===== src/rtl/syscall_unit_pkg.sv =====
// Shared constants, state encoding and BCD helpers for the SYSCALL service unit.
// Service codes follow the MIPS/SPIM convention used by the rest of the core.
package syscall_unit_pkg;

  localparam int unsigned DATA_W     = 32;
  localparam int unsigned BYTE_W     = 8;
  localparam int unsigned BCD_DIGITS = 10;
  localparam int unsigned BCD_W      = 4 * BCD_DIGITS;
  localparam int unsigned IDX_W      = 4;
  localparam int unsigned CNT_W      = 6;

  localparam logic [DATA_W-1:0] SYS_PRINT_INT  = 32'd1;
  localparam logic [DATA_W-1:0] SYS_EXIT       = 32'd10;
  localparam logic [DATA_W-1:0] SYS_PRINT_CHAR = 32'd11;

  localparam logic [BYTE_W-1:0] ASCII_ZERO  = 8'h30;
  localparam logic [BYTE_W-1:0] ASCII_MINUS = 8'h2D;

  typedef enum logic [2:0] {
    ST_IDLE   = 3'd0,
    ST_CONV   = 3'd1,
    ST_SIGN   = 3'd2,
    ST_DIGITS = 3'd3,
    ST_CHAR   = 3'd4,
    ST_DONE   = 3'd5,
    ST_HALTED = 3'd6
  } state_t;

  // Select one BCD digit by index; out-of-range indices read as zero.
  function automatic logic [3:0] bcd_digit(input logic [BCD_W-1:0] bcd,
                                           input logic [IDX_W-1:0] idx);
    logic [3:0] d;
    d = 4'd0;
    for (int i = 0; i < BCD_DIGITS; i++) begin
      if (idx == IDX_W'(i)) d = bcd[4*i +: 4];
    end
    return d;
  endfunction

  // Highest nonzero digit position, or 0 when the whole value is zero.
  function automatic logic [IDX_W-1:0] top_index(input logic [BCD_W-1:0] bcd);
    logic [IDX_W-1:0] t;
    t = '0;
    for (int i = 0; i < BCD_DIGITS; i++) begin
      if (bcd[4*i +: 4] != 4'd0) t = IDX_W'(i);
    end
    return t;
  endfunction

  function automatic logic [BYTE_W-1:0] ascii_digit(input logic [3:0] d);
    return ASCII_ZERO + {4'd0, d};
  endfunction

endpackage


===== src/rtl/syscall_unit_bin2bcd.sv =====
// Serial double-dabble: 32-bit binary to 10 BCD digits, one shift per cycle.
// Built only when SYSCALL_PRINT_INT_EN is defined; bcd is final while done=1.
`ifdef SYSCALL_PRINT_INT_EN
module bin2bcd_serial
  import syscall_unit_pkg::*;
(
  input  logic              clk,
  input  logic              reset,
  input  logic              start,
  input  logic [DATA_W-1:0] value,
  output logic [BCD_W-1:0]  bcd,
  output logic              done
);

  logic [DATA_W-1:0] bin_q;
  logic [BCD_W-1:0]  bcd_q;
  logic [BCD_W-1:0]  bcd_adj;
  logic [CNT_W-1:0]  cnt_q;

  // Add-3 correction on every digit that is 5 or more before the next shift.
  always_comb begin
    bcd_adj = bcd_q;
    for (int i = 0; i < BCD_DIGITS; i++) begin
      if (bcd_q[4*i +: 4] >= 4'd5) bcd_adj[4*i +: 4] = bcd_q[4*i +: 4] + 4'd3;
    end
  end

  // The first shift happens on the start edge (digits are zero, so no
  // correction is needed), which leaves the result ready in the 32nd cycle.
  always_ff @(posedge clk or posedge reset) begin
    if (reset) begin
      bin_q <= '0;
      bcd_q <= '0;
      cnt_q <= '0;
    end else if (start) begin
      bcd_q <= {(BCD_W-1)'(0), value[DATA_W-1]};
      bin_q <= {value[DATA_W-2:0], 1'b0};
      cnt_q <= CNT_W'(1);
    end else if ((cnt_q != '0) && (cnt_q != CNT_W'(DATA_W))) begin
      {bcd_q, bin_q} <= {bcd_adj, bin_q} << 1;
      cnt_q          <= cnt_q + CNT_W'(1);
    end
  end

  assign bcd  = bcd_q;
  assign done = (cnt_q == CNT_W'(DATA_W));

endmodule
`endif


===== src/rtl/syscall_unit.sv =====
// SYSCALL responder beside EX: stalls the pipe, prints int/char on a byte stream, exits.
// Optional print_int path (converter, SIGN/DIGITS) is built under SYSCALL_PRINT_INT_EN.
module syscall_unit
  import syscall_unit_pkg::*;
(
  input  logic              clk,
  input  logic              reset,
  input  logic              sys,
  input  logic [DATA_W-1:0] v0,
  input  logic [DATA_W-1:0] a0,
  output logic              stall,
  output logic              halt,
  output logic [BYTE_W-1:0] tx_data,
  output logic              tx_valid,
  input  logic              tx_ready
);

  state_t            state_q, state_d;
  logic              tx_valid_d;
  logic [BYTE_W-1:0] tx_data_d;
  logic              xfer;

  assign xfer = tx_valid && tx_ready;

`ifdef SYSCALL_PRINT_INT_EN
  logic              neg_q, neg_d;
  logic [IDX_W-1:0]  idx_q, idx_d;
  logic              conv_start;
  logic              conv_done;
  logic [DATA_W-1:0] mag;
  logic [BCD_W-1:0]  bcd;

  // Unsigned magnitude; 0x80000000 maps onto itself as 2147483648.
  assign mag = a0[DATA_W-1] ? (~a0 + DATA_W'(1)) : a0;

  bin2bcd_serial u_bcd (
    .clk   (clk),
    .reset (reset),
    .start (conv_start),
    .value (mag),
    .bcd   (bcd),
    .done  (conv_done)
  );
`else
  logic unused_a0;
  assign unused_a0 = ^a0[DATA_W-1:BYTE_W];
`endif

  // Next-state, stall and next-byte logic.
  always_comb begin
    state_d    = state_q;
    stall      = 1'b0;
    tx_valid_d = tx_valid;
    tx_data_d  = tx_data;
`ifdef SYSCALL_PRINT_INT_EN
    neg_d      = neg_q;
    idx_d      = idx_q;
    conv_start = 1'b0;
`endif
    case (state_q)
      ST_IDLE: begin
        if (sys) begin
`ifdef SYSCALL_PRINT_INT_EN
          if (v0 == SYS_PRINT_INT) begin
            state_d    = ST_CONV;
            stall      = 1'b1;
            conv_start = 1'b1;
            neg_d      = a0[DATA_W-1];
          end else
`endif
          if (v0 == SYS_PRINT_CHAR) begin
            state_d    = ST_CHAR;
            stall      = 1'b1;
            tx_valid_d = 1'b1;
            tx_data_d  = a0[BYTE_W-1:0];
          end else if (v0 == SYS_EXIT) begin
            state_d = ST_HALTED;
            stall   = 1'b1;
          end
        end
      end
`ifdef SYSCALL_PRINT_INT_EN
      ST_CONV: begin
        stall = 1'b1;
        if (conv_done) begin
          idx_d      = top_index(bcd);
          tx_valid_d = 1'b1;
          if (neg_q) begin
            state_d   = ST_SIGN;
            tx_data_d = ASCII_MINUS;
          end else begin
            state_d   = ST_DIGITS;
            tx_data_d = ascii_digit(bcd_digit(bcd, top_index(bcd)));
          end
        end
      end
      ST_SIGN: begin
        stall = 1'b1;
        if (xfer) begin
          state_d   = ST_DIGITS;
          tx_data_d = ascii_digit(bcd_digit(bcd, idx_q));
        end
      end
      ST_DIGITS: begin
        stall = 1'b1;
        if (xfer) begin
          if (idx_q == '0) begin
            state_d    = ST_DONE;
            tx_valid_d = 1'b0;
          end else begin
            idx_d     = idx_q - IDX_W'(1);
            tx_data_d = ascii_digit(bcd_digit(bcd, idx_q - IDX_W'(1)));
          end
        end
      end
`endif
      ST_CHAR: begin
        stall = 1'b1;
        if (xfer) begin
          state_d    = ST_DONE;
          tx_valid_d = 1'b0;
        end
      end
      ST_DONE:   state_d = ST_IDLE;
      ST_HALTED: stall   = 1'b1;
      default:   state_d = ST_IDLE;
    endcase
  end

  always_ff @(posedge clk or posedge reset) begin
    if (reset) begin
      state_q  <= ST_IDLE;
      tx_valid <= 1'b0;
      tx_data  <= '0;
      halt     <= 1'b0;
    end else begin
      state_q  <= state_d;
      tx_valid <= tx_valid_d;
      tx_data  <= tx_data_d;
      halt     <= (state_d == ST_HALTED);
    end
  end

`ifdef SYSCALL_PRINT_INT_EN
  always_ff @(posedge clk or posedge reset) begin
    if (reset) begin
      neg_q <= 1'b0;
      idx_q <= '0;
    end else begin
      neg_q <= neg_d;
      idx_q <= idx_d;
    end
  end
`endif

endmodule

===== config.mk =====
export PLATFORM = ihp-sg13g2
export DESIGN_NAME = syscall_unit
export DESIGN_NICKNAME = d
export VERILOG_FILES = /design/src/rtl/syscall_unit_pkg.sv /design/src/rtl/syscall_unit_bin2bcd.sv /design/src/rtl/syscall_unit.sv
export SDC_FILE = /design/constraint.sdc
export NUM_CORES = 1
export LEC_CHECK = 0
export BUFFER_PORTS_ARGS = -buffer_cell sg13g2_buf_2
export CORE_AREA = 24 24 87 90
export CTS_CLUSTER_SIZE = 7
export DETAILED_ROUTE_END_ITERATION = 10
export DIE_AREA = 0 0 111 114
export SLEW_MARGIN = 20
export SYNTH_ARGS = -nofsm -noshare
export SYNTH_HDL_FRONTEND = slang
export SYNTH_SLANG_ARGS = --single-unit

===== constraint.sdc =====
create_clock -name clk -period 1.3 [get_ports clk]
set_input_delay 0.065 -clock clk [delete_from_list [all_inputs] [get_ports clk]]
set_output_delay 0.065 -clock clk [all_outputs]
set_load 0.005 [all_outputs]

===== ihp-sg13g2_excerpts/config.mk =====
# Excerpt of ihp-sg13g2/config.mk
# The design's config.mk overrides what is set with ?=.
export DONT_USE_CELLS += \
sg13g2_lgcp_1 \
sg13g2_sighold \
sg13g2_slgcp_1 \
sg13g2_dfrbp_2
export IO_PLACER_V ?= Metal2
export IO_PLACER_H ?= Metal3
export MIN_ROUTING_LAYER    ?= Metal2
export MAX_ROUTING_LAYER    ?= Metal5

===== ihp-sg13g2_excerpts/tech.lef =====
# Excerpt of ihp-sg13g2/lef/sg13g2_tech.lef
LAYER Metal1
  TYPE ROUTING ;
  DIRECTION HORIZONTAL ;
  PITCH 0.42 ;
  WIDTH 0.16 ;
END Metal1
LAYER Metal2
  TYPE ROUTING ;
  DIRECTION VERTICAL ;
  PITCH 0.48 ;
  WIDTH 0.20 ;
END Metal2
LAYER Metal3
  TYPE ROUTING ;
  DIRECTION HORIZONTAL ;
  PITCH 0.42 ;
  WIDTH 0.20 ;
END Metal3
LAYER Metal4
  TYPE ROUTING ;
  DIRECTION VERTICAL ;
  PITCH 0.48 ;
  WIDTH 0.20 ;
END Metal4
LAYER Metal5
  TYPE ROUTING ;
  DIRECTION HORIZONTAL ;
  PITCH 0.42 ;
  WIDTH 0.20 ;
END Metal5
# Excerpt of ihp-sg13g2/lef/sg13g2_stdcell.lef
SITE CoreSite
  CLASS CORE ;
  SIZE 0.48 BY 3.78 ;
END CoreSite

===== ihp-sg13g2_excerpts/setRC.tcl =====
# Excerpt of ihp-sg13g2/setRC.tcl
# kohm/um and pF/um, for estimates until the routed wires are extracted.
set_layer_rc -layer Metal2 -resistance 2.53519E-03 -capacitance 1.69121E-04
set_layer_rc -layer Metal3 -resistance 1.54329E-03 -capacitance 1.82832E-04
set_layer_rc -layer Metal4 -resistance 6.31424E-04 -capacitance 1.66454E-04
set_layer_rc -layer Metal5 -resistance 6.84051E-04 -capacitance 8.57431E-05
set_wire_rc -signal -resistance 2.07259E-03 -capacitance 1.73072E-04
set_wire_rc -clock -resistance 2.48603E-03 -capacitance 1.44812E-04

===== ihp-sg13g2_excerpts/cells.lib =====
/* An excerpt, not the whole library; the values are those that the flow read. Cells: for some kinds
   of gate, the type with the most total area after synthesis of run 1. Some cells of the worst
   setup path after layout of run 1 are included. Delay tables are given for some arcs of that path,
   cut to the rows and columns near its slews and loads. Of an arc's conditions, only those that set
   its delay on the path are kept. Other cells, attributes and tables are omitted. */
/* ihp-sg13g2/lib/sg13g2_stdcell_typ_1p20V_25C.lib */
library (sg13g2_stdcell_typ_1p20V_25C) {
  delay_model : table_lookup;
  capacitive_load_unit (1,pf);
  leakage_power_unit : "1pW";
  time_unit : "1ns";
  voltage_unit : "1V";
  nom_temperature : 25;
  nom_voltage : 1.2;
  operating_conditions (sg13g2_stdcell_typ_1p20V_25C) {
    process : 1;
    temperature : 25;
    voltage : 1.2;
  }
  lu_table_template (TIMING_DELAY_7x7ds1) {
    variable_1 : input_net_transition;
    variable_2 : total_output_net_capacitance;
  }
  cell (sg13g2_buf_4) {
    area : 14.5152;
    pin (X) {
      direction : "output";
      function : "A";
      timing () {
        related_pin : "A";
        timing_sense : positive_unate;
        timing_type : combinational;
        cell_fall (TIMING_DELAY_7x7ds1) {
          index_1 ("0.0186, 0.0966");
          index_2 ("0.001, 0.0936");
          values ( \
            "0.0624446, 0.126646", \
            "0.0998451, 0.165055" \
          );
        }
      }
    }
    pin (A) {
      direction : "input";
      capacitance : 0.00370215;
    }
  }
  cell (sg13g2_dfrbpq_1) {
    area : 48.9888;
    cell_leakage_power : 510.516;
    pin (Q) {
      direction : "output";
      function : "IQ";
      timing () {
        related_pin : "CLK";
        timing_sense : non_unate;
        timing_type : rising_edge;
        cell_fall (TIMING_DELAY_7x7ds1) {
          index_1 ("0.0186, 0.0966");
          index_2 ("0.001, 0.0234");
          values ( \
            "0.154285, 0.209118", \
            "0.191894, 0.246853" \
          );
        }
      }
    }
    pin (CLK) {
      direction : "input";
      capacitance : 0.00276968;
    }
    pin (D) {
      direction : "input";
      capacitance : 0.00141962;
    }
    pin (RESET_B) {
      direction : "input";
      capacitance : 0.00508666;
    }
    ff (IQ,IQN) {
      clear : "RESET_B'";
      clocked_on : "CLK";
      next_state : "D";
    }
  }
  cell (sg13g2_inv_1) {
    area : 5.4432;
    cell_leakage_power : 63.0032;
    pin (Y) {
      direction : "output";
      function : "!(A)";
    }
    pin (A) {
      direction : "input";
      capacitance : 0.00286745;
    }
  }
  cell (sg13g2_mux2_1) {
    area : 18.144;
    cell_leakage_power : 246.339;
    pin (X) {
      direction : "output";
      function : "(!S*A0)+(S*A1)";
      timing () {
        related_pin : "S";
        timing_sense : negative_unate;
        timing_type : combinational;
        when : "(A0 * !A1)";
        cell_rise (TIMING_DELAY_7x7ds1) {
          index_1 ("0.0186, 0.0966");
          index_2 ("0.001, 0.0234");
          values ( \
            "0.115562, 0.184804", \
            "0.148863, 0.218209" \
          );
        }
      }
    }
    pin (A0) {
      direction : "input";
      capacitance : 0.00278055;
    }
    pin (A1) {
      direction : "input";
      capacitance : 0.00288461;
    }
    pin (S) {
      direction : "input";
      capacitance : 0.00505031;
    }
  }
  cell (sg13g2_nand4_1) {
    area : 10.8864;
    cell_leakage_power : 91.5718;
    pin (Y) {
      direction : "output";
      function : "!(A*B*C*D)";
      timing () {
        related_pin : "D";
        timing_sense : negative_unate;
        timing_type : combinational;
        cell_fall (TIMING_DELAY_7x7ds1) {
          index_1 ("0.0966, 0.174");
          index_2 ("0.001, 0.0234");
          values ( \
            "0.108794, 0.289985", \
            "0.1265, 0.313436" \
          );
        }
      }
    }
    pin (A) {
      direction : "input";
      capacitance : 0.00287103;
    }
    pin (B) {
      direction : "input";
      capacitance : 0.00301034;
    }
    pin (C) {
      direction : "input";
      capacitance : 0.00302907;
    }
    pin (D) {
      direction : "input";
      capacitance : 0.00299934;
    }
  }
  cell (sg13g2_nor4_1) {
    area : 10.8864;
    cell_leakage_power : 99.7618;
    pin (Y) {
      direction : "output";
      function : "!(A+B+C+D)";
    }
    pin (A) {
      direction : "input";
      capacitance : 0.00298675;
    }
    pin (B) {
      direction : "input";
      capacitance : 0.003003;
    }
    pin (C) {
      direction : "input";
      capacitance : 0.00297233;
    }
    pin (D) {
      direction : "input";
      capacitance : 0.00283259;
    }
  }
  cell (sg13g2_nor4_2) {
    area : 21.7728;
    pin (Y) {
      direction : "output";
      function : "!(A+B+C+D)";
      timing () {
        related_pin : "C";
        timing_sense : negative_unate;
        timing_type : combinational;
        cell_rise (TIMING_DELAY_7x7ds1) {
          index_1 ("0.0186, 0.0966, 0.174, 0.3294");
          index_2 ("0.001, 0.0468, 0.078");
          values ( \
            "0.0914896, 0.366506, 0.550948", \
            "0.115165, 0.392629, 0.577629", \
            "0.13108, 0.416917, 0.602156", \
            "0.153907, 0.466131, 0.653109" \
          );
        }
      }
    }
    pin (A) {
      direction : "input";
      capacitance : 0.00575888;
    }
    pin (B) {
      direction : "input";
      capacitance : 0.00571716;
    }
    pin (C) {
      direction : "input";
      capacitance : 0.00567206;
    }
    pin (D) {
      direction : "input";
      capacitance : 0.00553397;
    }
  }
}

* The excerpt's cells in the synthesized netlist of run 1
** Instances and area
- dfrbpq_1 :: number 12, total area 587.9 um2
- mux2_1 :: number 8, total area 145.2 um2
- nor4_1 :: number 4, total area 43.5 um2
- nor4_2 :: number 2, total area 43.5 um2
- nand4_1 :: number 3, total area 32.7 um2
- inv_1 :: number 5, total area 27.2 um2
- types not in the excerpt (6) :: number 15, total area 123.4 um2
- total :: number 49, total area 1003.4 um2

* Slew, load and delay along the final worst setup path of run 1
With extracted wires. A load is pins plus wire; the timer also models wire resistance, so a delay can differ from the table's value at that load.
** Launch
- Path kind :: register to register
- Clock arrival at the launching flip-flop :: 0.1620 ns
** Arcs
- dfrbpq_1 :: timing arc CLK to Q, edges rise to fall, wire delay to the input 0.0000 ns, slew at the input 0.0623 ns, load capacitance 0.0138 pF, arc delay 0.2067 ns, output arrival 0.3687 ns
- nor4_2 :: timing arc D to Y, edges fall to rise, wire delay to the input 0.0000 ns, slew at the input 0.0504 ns, load capacitance 0.0047 pF, arc delay 0.0948 ns, output arrival 0.4635 ns
- nand4_1 :: timing arc D to Y, edges rise to fall, wire delay to the input 0.0000 ns, slew at the input 0.1031 ns, load capacitance 0.0078 pF, arc delay 0.1650 ns, output arrival 0.6286 ns
- nor4_2 :: timing arc C to Y, edges fall to rise, wire delay to the input 0.0001 ns, slew at the input 0.1197 ns, load capacitance 0.0153 pF, arc delay 0.2074 ns, output arrival 0.8361 ns
- nand2_2 :: timing arc B to Y, edges rise to fall, wire delay to the input 0.0002 ns, slew at the input 0.1890 ns, load capacitance 0.0188 pF, arc delay 0.1244 ns, output arrival 0.9607 ns
- buf_4 :: timing arc A to X, edges fall to fall, wire delay to the input 0.0002 ns, slew at the input 0.0837 ns, load capacitance 0.0450 pF, arc delay 0.1242 ns, output arrival 1.0851 ns
- mux2_1 :: timing arc S to X, edges fall to rise, wire delay to the input 0.0005 ns, slew at the input 0.0491 ns, load capacitance 0.0019 pF, arc delay 0.1314 ns, output arrival 1.2170 ns
** End of the path
- Arrival :: 1.2171 ns
- Required time :: 1.3494 ns
- Setup slack :: 0.1323 ns

==> results of run 1 <==
through the flow:
| stage | hold WS, ns | power, mW | setup slack (ns) | std cells |
|---|---|---|---|---|
| floorplan | 0.168 | 0.502 | 0.242 | 49 |
| detailed placement | 0.245 | 0.547 | 0.103 | 105 |
| CTS | 0.0663 | 0.656 | 0.0902 | 108 |
| global route | 0.0782 | 0.668 | 0.00277 | 108 |
| global placement | 0.244 | 0.545 | 0.130 | 105 |
| finish | 0.0709 | 0.651 | 0.132 | 108 |
cells by family (layout without fill, tap and decap cells):
family | count (synthesis) | after routing
buffers and inverters | 5 | 64
AND/OR/NAND/NOR | 22 | 22
flip-flops | 12 | 12
AO/OA/AOI/OAI | 2 | 2
multiplexers | 8 | 8
power breakdown:
group | switching [mW] | internal, mW | total [mW]
clock network | 0.0668 | 0.0461 | 0.113
logic | 0.0173 | 0.0350 | 0.0523
registers | 0.00000000000815 | 0.486 | 0.486
layout by cell type, fill, tap and decap left out:
cell	count
nor3_1	2
nand2_1	4
nor4_2	2
nand2b_1	2
buf_4	1
dfrbpq_1	12
buf_2	57
buf_1	1
inv_1	5
o21ai_1	2
nand4_1	3
nand2_2	1
nor2_1	4
nor4_1	4
mux2_1	8
worst max path at each step:
stage	endpoint	startpoint	depth (start not counted)	slack, ns
after global placement	tx_data[4]	state_q[1]	6	0.13
after CTS	tx_data[0]	state_q[1]	6	0.09
final	tx_data[6]	state_q[1]	6	0.13
after detailed placement	tx_data[7]	state_q[1]	6	0.10
after floorplan	tx_data[0]	state_q[1]	5	0.24
after global routing	tx_data[4]	state_q[1]	6	0.003
worst reg2reg max path: cells and delay by family, from the launching register on:
kind	cells	stage delay, ns
buffers and inverters	1	0.12
DFF	1	0.21
muxes	1	0.13
and+or+nand+nor	4	0.59
registers in the layout, summed over array words and instances, names as in the netlist:
register  count
tx_data       8
state_q       3
tx_valid      1
cell type report:
cell class / instances / area, um2 / share of cell area, %
sequential: 12 / 588 / 38.1
inverter: 5 / 27.2 / 1.76
multi-input combinational: 32 / 388 / 25.2
timing repair buffer: 56 / 512 / 33.2
clock buffer: 3 / 27.2 / 1.76
per-layer routing:
| layer | vias to the layer above | share of wire (%) |
|---|---|---|
| Metal1 | 303 | - |
| Metal3 | 6 | 58 |
| Metal2 | 222 | 42 |
| Metal4 | 0 | 0.32 |
| Metal5 | - | 0 |
==> results.toml, run 1 <==
[run_status]
status = "finished, final reports clean"

[setup_path]
required_ns = 1.35
reg2reg_setup_slack_ns = 0.13
max_stage_delay_ns = 0.21
reg2reg_to = "tx_data[6]"
path_class = "reg2reg"
cp_common_cell = "nor4_2"
path_cells = "nor4_2, nand4_1, nor4_2, nand2_2, buf_4, mux2_1"
reg2reg_from = "state_q[1]"
crit_path_max_fanout = 7
cp_top_family = "simple AND/OR/NAND/NOR gates"
cp.arrival_ns = 1.22
r2r_cells = 6
end_kind = "register"
start_kind = "register"
crit_slowest_cell = "dfrbpq_1"
path_buf_inv = 1

[global_routing]
grtUsagemetal4_pct = 0
grt_pass1_wl_um = 4380
use_metal2_pct = 6.63
grt-busiest-layer = "Metal3"
first_global_vias = 595
antenna_found_initial = 0
grt_overflow = 0
grt_util_metal3_pct = 6.71
grt_max_degree = 8
grt_usage_pct = 3.35

[min_path]
hold_path_end = "state_q[0]"
min-delay-path-class = "in2reg"
min_path_cells = 3
worstHoldStart = "tx_ready"

[synth]
synth_ff_type = "dfrbpq_1"
synth-seq-cells = 12
synth_area_leaders = "dfrbpq_1 59%, mux2_1 14%, nor4_1 4.3%"
synth-xor-area-share_pct = 0
yosysTopAreaCell = "dfrbpq_1"
synth.distinct_cells = 12
syn_inst = 49
yosysMostFrequentCell = "dfrbpq_1"
netlist_top_cells_count = "12 x dfrbpq_1, 8 x mux2_1, 5 x inv_1"
syn_area_um2 = 1000
synth_mux_area_share_pct = 14.5
synth_comb_area_leader = "simple AND/OR/NAND/NOR gates"
synth.avg_cell_area_um2 = 20.5
ys_seq_area_share_pct = 58.6
synth-simple-area-share_pct = 22.4
syn-num-nets = 117
synth_top_cell_area_share_pct = 58.6
synth_compound_area_share_pct = 1.81
yosysWarningCount = 1

[clocking]
cts_setup_buffers = 0
clockBufferDepth = 2
cts.repair.resized = 0
htree_levels = 1
root_buffer = "buf_2"
cts_made_buffers = 3
clkTransAtPathRegs_ns = 0.06
cts_hold_buf = 0
clkSinkCount = 12
cts_tree = "built"
clk_latency_ns = 0.16

[route]
initialDrtViolationCount = 34
drt-pass1-iter-count = 2
wl_metal4_um = 10
vias_per_cell = 4.92
vias = 531
wl_um = 3150
drcViolationCount = 0
wl_per_cell_um = 29.2
wl_metal3_um = 1820
drt-metal2-wl_um = 1330
ant_nets = 0

[sta]
finalCriticalPeriod_ns = 1.17
max-slew-margin-rel_pct = 92.5
timing.fmax_mhz = 856
skew_ns = 0.00282
finalSetupTns_ns = 0
drv_fanout = 0
rsz0062_at_grt = "no"
hold_viol_final = 0
setup_violations = 0
slew_viol_final = 0
worst_pin_slew_ns = 0.189
fin_crit_sh_pct = 89.8

[die]
num_rows = 16
initial_core_util_pct = 26.4
ioPinCount = 79
die-area_um2 = 12700
core_um2 = 3800
die_x_um = 111
n_tap_cell = 0
die_y_um = 114

[final_layout]
area_growth_pct = 53.7
final_core_util_pct = 40.6
fillers = 248
drive_gt1_share_pct = 56.5
antennaDiodeCount = 0
fin_area_um2 = 1540
final_nets = 178

[power]
cellLeakagePower_nw = 149
p_per_area_nw_per_um2 = 422
peakVddDrop_v = 0.00327

[place]
io_buffers = 54
place_congestion = 0.634
placed_area_um2 = 1520
dp_hpwl_um = 2880

[run]
cap_violations = 0
No activity file was read; power rests on OpenSTA's default activity.
==> run 2, diff against run 1 <==
Settings changed: ABC_AREA set to 1, ABC_CLOCK_PERIOD_IN_PS set to 1300, PLACE_DENSITY set to 0.72.
==> run 2 against run 1 <==
Effect of this change:
- clock skew up 0.00071 ns
- fmax up 15%
- synthesized cell count up 86%
- critical endpoint is now tx_data[0]
- sequential share of layout area down 6.4 points
- wire length up 19%
- first-iteration DRC count down 21%
- highest routed layer unchanged
- sequential power down 1%
==> results.toml, run 2 <==
[run_status]
status = "finished, final reports clean"

[place]
place_congestion = 0.585
dp_hpwl_um = 3340
io_buffers = 54

[synth]
yosysWarningCount = 1
syn_area_um2 = 1310
synth_area_leaders = "dfrbpq_1 45%, nor2_2 16%, nand2_1 13%"
netlist_top_cells_count = "23 x nand2_1, 19 x nor2_2, 12 x dfrbpq_1"
syn_inst = 91
synth.avg_cell_area_um2 = 14.4
synth-seq-cells = 12
synth.distinct_cells = 16
ys_seq_area_share_pct = 44.9
yosysMostFrequentCell = "nand2_1"
synth_ff_type = "dfrbpq_1"
synth_top_cell_area_share_pct = 44.9
yosysTopAreaCell = "dfrbpq_1"
syn-num-nets = 159

[global_routing]
grt-busiest-layer = "Metal2"
grt_overflow = 0
grt_util_metal3_pct = 7.93
grt_pass1_wl_um = 5600
grt_usage_pct = 4.17
grtUsagemetal4_pct = 0
use_metal2_pct = 8.79
antenna_found_initial = 0
grt_max_degree = 9
first_global_vias = 863

[sta]
max-slew-margin-rel_pct = 92.8
setup_violations = 0
timing.fmax_mhz = 984
hold_viol_final = 0
finalCriticalPeriod_ns = 1.02
slew_viol_final = 0
drv_fanout = 0
fin_crit_sh_pct = 78.2
worst_pin_slew_ns = 0.180
skew_ns = 0.00353
rsz0062_at_grt = "no"
finalSetupTns_ns = 0

[clocking]
cts_setup_buffers = 0
cts_made_buffers = 3
htree_levels = 1
clkTransAtPathRegs_ns = 0.07
clkSinkCount = 12
cts_hold_buf = 0
root_buffer = "buf_2"
clockBufferDepth = 2
clk_latency_ns = 0.17
cts.repair.resized = 0
cts_tree = "built"

[route]
wl_um = 3760
wl_metal4_um = 20
wl_per_cell_um = 24.7
vias = 736
initialDrtViolationCount = 27
drcViolationCount = 0
ant_nets = 0
drt-metal2-wl_um = 1620
drt-pass1-iter-count = 4
wl_metal3_um = 2110
vias_per_cell = 4.84

[min_path]
min-delay-path-class = "in2reg"

[setup_path]
required_ns = 1.35
cp_common_cell = "nand3_1"
max_stage_delay_ns = 0.22
cp_top_family = "simple AND/OR/NAND/NOR gates"
start_kind = "register"
path_class = "reg2reg"
cp.arrival_ns = 1.07
end_kind = "register"
crit_path_max_fanout = 8
path_cells = "nor3_2, nand3_1, nor2_2, buf_1, nand3_1, nand2_1"
path_buf_inv = 1
crit_slowest_cell = "dfrbpq_1"

[die]
initial_core_util_pct = 34.4
core_um2 = 3800
ioPinCount = 79
die_x_um = 111
die_y_um = 114
num_rows = 16
die-area_um2 = 12700
n_tap_cell = 0

[final_layout]
final_cell_mix = "57 x buf_2, 23 x nand2_1, 19 x nor2_2, 12 x dfrbpq_1, 10 x nand3_1"
fillers = 241
final_nets = 222
drive_gt1_share_pct = 56.6
largest_register_ffs = 8
antennaDiodeCount = 0
regMostFlops = "tx_data"
top_regs = "tx_data: 8 flops, state_q: 3 flops, tx_valid: 1 flops"
final_common_cell = "buf_2"
final_core_util_pct = 48.8
area_growth_pct = 41.7

[run]
cap_violations = 0

[power]
cellLeakagePower_nw = 130
pwr-share-comb_pct = 10.7
share_clk_of_total_power_pct = 17.6
p_per_area_nw_per_um2 = 362
peakVddDrop_v = 0.00363
swShare_pct = 15.1
p_sw_mw = 0.102
cellInternalPower_mw = 0.570
power.share.sequential_pct = 71.7
-- run 2: changes by cell type in the layout (fill, tap and decap cells not counted), moves of 3 or more --
cell,before,now
nor4_1,4,1
nand3_1,0,10
nand2_1,4,23
buf_1,1,4
nand2_2,1,7
nor2_2,0,19
mux2_1,8,0
-- run 2: metrics by stage --
step                      power [mW]  hold WS [ns]  instance area, um2  instances  setup slack [ns]
final                          0.671        0.0610                1860        152             0.284
after floorplan                0.511         0.166                1310         91             0.420
after global placement         0.560         0.240                1830        149             0.347
after global routing           0.692        0.0512                1860        152             0.153
after detailed placement       0.562         0.244                1830        149             0.305
after CTS                      0.674        0.0568                1860        152             0.272
-- run 2: layer usage --
layer   vias up  share of wire (%)
Metal1      423                  -
Metal2      309                 43
Metal3        4                 56
Metal4        0               0.53
Metal5        -                  0
-- run 2: cell families (layout without fill, tap and decap cells) --
logic type      Yosys count  after routing  synth area share, %
compound gates            2              2                 1.39
buf+inv                   5             66                 2.22
flops                    12             12                 44.9
simple gates             72             72                 51.5
-- run 2: power groups by stage --
stage	logic, mW	registers [mW]	clock network (mW)
4_1_cts	0.0720	0.481	0.121
2_1_floorplan	0.0208	0.490	0
6_report	0.0718	0.481	0.118
5_1_grt	0.0778	0.480	0.135
3_5_place_dp	0.0719	0.490	0
3_3_place_gp	0.0696	0.490	0
-- run 2: area by class of cell --
| cell class | instances | area (um2) | share of cell area [%] |
|---|---|---|---|
| multi-input cells | 74 | 693 | 37.3 |
| clock buffers | 3 | 27.2 | 1.47 |
| repair buffers | 58 | 519 | 28.0 |
| inverters | 5 | 29.0 | 1.56 |
| flip-flops and latches | 12 | 588 | 31.7 |
-- run 2: worst paths after layout --
path                            start          to  slack, ns  cells after the start
max                        state_q[0]  tx_data[0]       0.28                      6
min                          tx_ready  state_q[0]       0.06                      3
max reg2reg                state_q[0]  tx_data[0]       0.28                      6
min reg2reg                tx_data[3]  tx_data[3]       0.30                      2
max in group asynchronous       reset  state_q[0]       0.83                      3
min in group asynchronous       reset  tx_data[5]       0.24                      2
-- run 2: worst register-to-register path, stage delays in order, from the launching register on --
cell and delay, ns:
dfrbpq_1 0.22, nor3_2 0.11, nand3_1 0.12, nor2_2 0.08
buf_1 0.17, nand3_1 0.13, nand2_1 0.07
==> run 3, diff against run 2 <==
Settings changed: ABC_CLOCK_PERIOD_IN_PS 1300 to 1000.
Clock period 1.3 ns to 1 ns, I/O delays scaled along.
==> run 3 against run 2 <==
Effect of this change:
- wire length decreased by 1.9%
- core utilization is 2.4 points higher
- flip-flop and latch count unchanged
- combinational power is 31% higher
- fmax increased by 6.8%
- clock power increased by 25%
- hold slack worse by 0.013 ns
- sequential share of layout area decreased by 1.3 points
- critical path type unchanged
==> results.toml, run 3 (synthesized netlist as in run 2, its figures left out) <==
[run_status]
status = "finished, final reports clean"

[setup_path]
path_class = "reg2reg"
reg2reg_from = "state_q[1]"
cp.arrival_ns = 1.00
start_kind = "register"
end_kind = "register"
worstSetupStartpoint = "state_q[1]"
required_ns = 1.05
reg2reg_to = "tx_data[0]"
reg2reg_setup_slack_ns = 0.05
crit_path_max_fanout = 6
r2r_cells = 7

[power]
peakVddDrop_v = 0.00135
cellLeakagePower_nw = 125
swShare_pct = 14.6
pwr-share-comb_pct = 10.8
cellInternalPower_mw = 0.742
p_sw_mw = 0.127
p_per_area_nw_per_um2 = 446
share_clk_of_total_power_pct = 17.1
power.share.sequential_pct = 72.1

[clocking]
cts_tree = "built"
cts_hold_buf = 0
clkTransAtPathRegs_ns = 0.06
clk_latency_ns = 0.16
htree_levels = 1
clockBufferDepth = 2
root_buffer = "buf_2"
clkSinkCount = 12
cts_made_buffers = 3

[final_layout]
final_cell_mix = "60 x buf_2, 23 x nand2_1, 19 x nor2_2, 10 x nand3_1, 10 x dfrbpq_1"
final_cells = 160
top_regs = "tx_data: 8 flops, state_q: 3 flops, tx_valid: 1 flops"
final_nets = 230
drive_gt1_share_pct = 58.1
antennaDiodeCount = 0
area_growth_pct = 48.6
final_common_cell = "buf_2"
largest_register_ffs = 8
regMostFlops = "tx_data"

[global_routing]
grt_overflow = 0
grt_usage_pct = 4.06
grt_pass1_wl_um = 5490
grt_max_degree = 8
antenna_found_initial = 0
first_global_vias = 847

[route]
drcViolationCount = 0
wl_um = 3680
vias = 764
drt-pass1-iter-count = 4
ant_nets = 0
wl_metal3_um = 2080
drt-metal2-wl_um = 1570
wl_per_cell_um = 23.0
initialDrtViolationCount = 37
vias_per_cell = 4.78
wl_metal4_um = 13

[sta]
finalSetupTns_ns = 0
drv_fanout = 0
setup_ws_ns = 0.0487
hold_slack_ns = 0.0483
skew_ns = 0.00467
worst_pin_slew_ns = 0.191
setup_violations = 0
slew_viol_final = 0
timing.fmax_mhz = 1050
fin_crit_sh_pct = 95.1
max-slew-margin-rel_pct = 92.4
hold_viol_final = 0
rsz0062_at_grt = "yes"
finalCriticalPeriod_ns = 0.951

[min_path]
hold_path_end = "state_q[0]"
worstHoldStart = "tx_ready"
min_path_cells = 3
min-delay-path-class = "in2reg"

[place]
place_ws_ns = 0.0537
dp.cells = 151
io_buffers = 54
dp_hpwl_um = 3280
place_congestion = 0.586

[die]
ioPinCount = 79
core_um2 = 3800
die_y_um = 114
initial_core_util_pct = 34.4
n_tap_cell = 0
die_x_um = 111
num_rows = 16
die-area_um2 = 12700

[run]
cap_violations = 0
## run 3: changes by cell type in the layout (fill, tap and decap cells not counted), sizes merged
cell,previous run,this run
buf,61,69
## run 3: what timing repair did
action,in CTS,in global routing
setup buffers,0,6
gates resized for setup,0,6
setup endpoints to repair,0,10
## run 3: how the worst max path moves through the flow
stage               cells after the start  slack (ns)         end
finish                                  7        0.05  tx_data[0]
global route                            7       -0.09  tx_data[0]
CTS                                     6        0.03  tx_data[0]
detailed placement                      7        0.05  tx_data[6]
global placement                        7        0.07  tx_data[3]
floorplan                               6        0.12  tx_data[0]
## run 3: per-stage QoR
stage	util [%]	instance area (um2)	power [mW]
after detailed placement	48.6	1850	0.731
after floorplan	-	1310	0.664
after global routing	51.2	1950	0.899
final	51.2	1950	0.869
after CTS	49.3	1880	0.874
after global placement	48.6	1850	0.728
## run 3: power groups by stage
| stage | registers (mW) | logic, mW | clock network [mW] |
|---|---|---|---|
| after CTS | 0.625 | 0.0940 | 0.155 |
| after detailed placement | 0.637 | 0.0938 | 0 |
| after global routing | 0.624 | 0.102 | 0.173 |
| after global placement | 0.637 | 0.0911 | 0 |
| after floorplan | 0.637 | 0.0271 | 0 |
| final | 0.627 | 0.0939 | 0.148 |
## run 3: area by class of cell
class	instances	area, um2
inverters	5	29.0
repair buffers	66	606
multi-input cells	74	693
clock buffers	3	27.2
flip-flops and latches	12	591
fillers	239	1860
## run 3: worst max-delay path: stages, from the launching register on
cell and delay [ns]:
dfrbpq_2 0.21, nor3_2 0.10, nand3_1 0.13, nor2_2 0.14, nand2_2 0.08, buf_4 0.10
nand2_1 0.04, nand2_1 0.04
## run 3: layer usage
layer,GRT usage [%],vias to the layer above,part of all wire [%]
Metal1,-,437,-
Metal2,8.21,319,43
Metal3,7.99,6,56
Metal4,0,2,0.35
Metal5,0,-,0.41
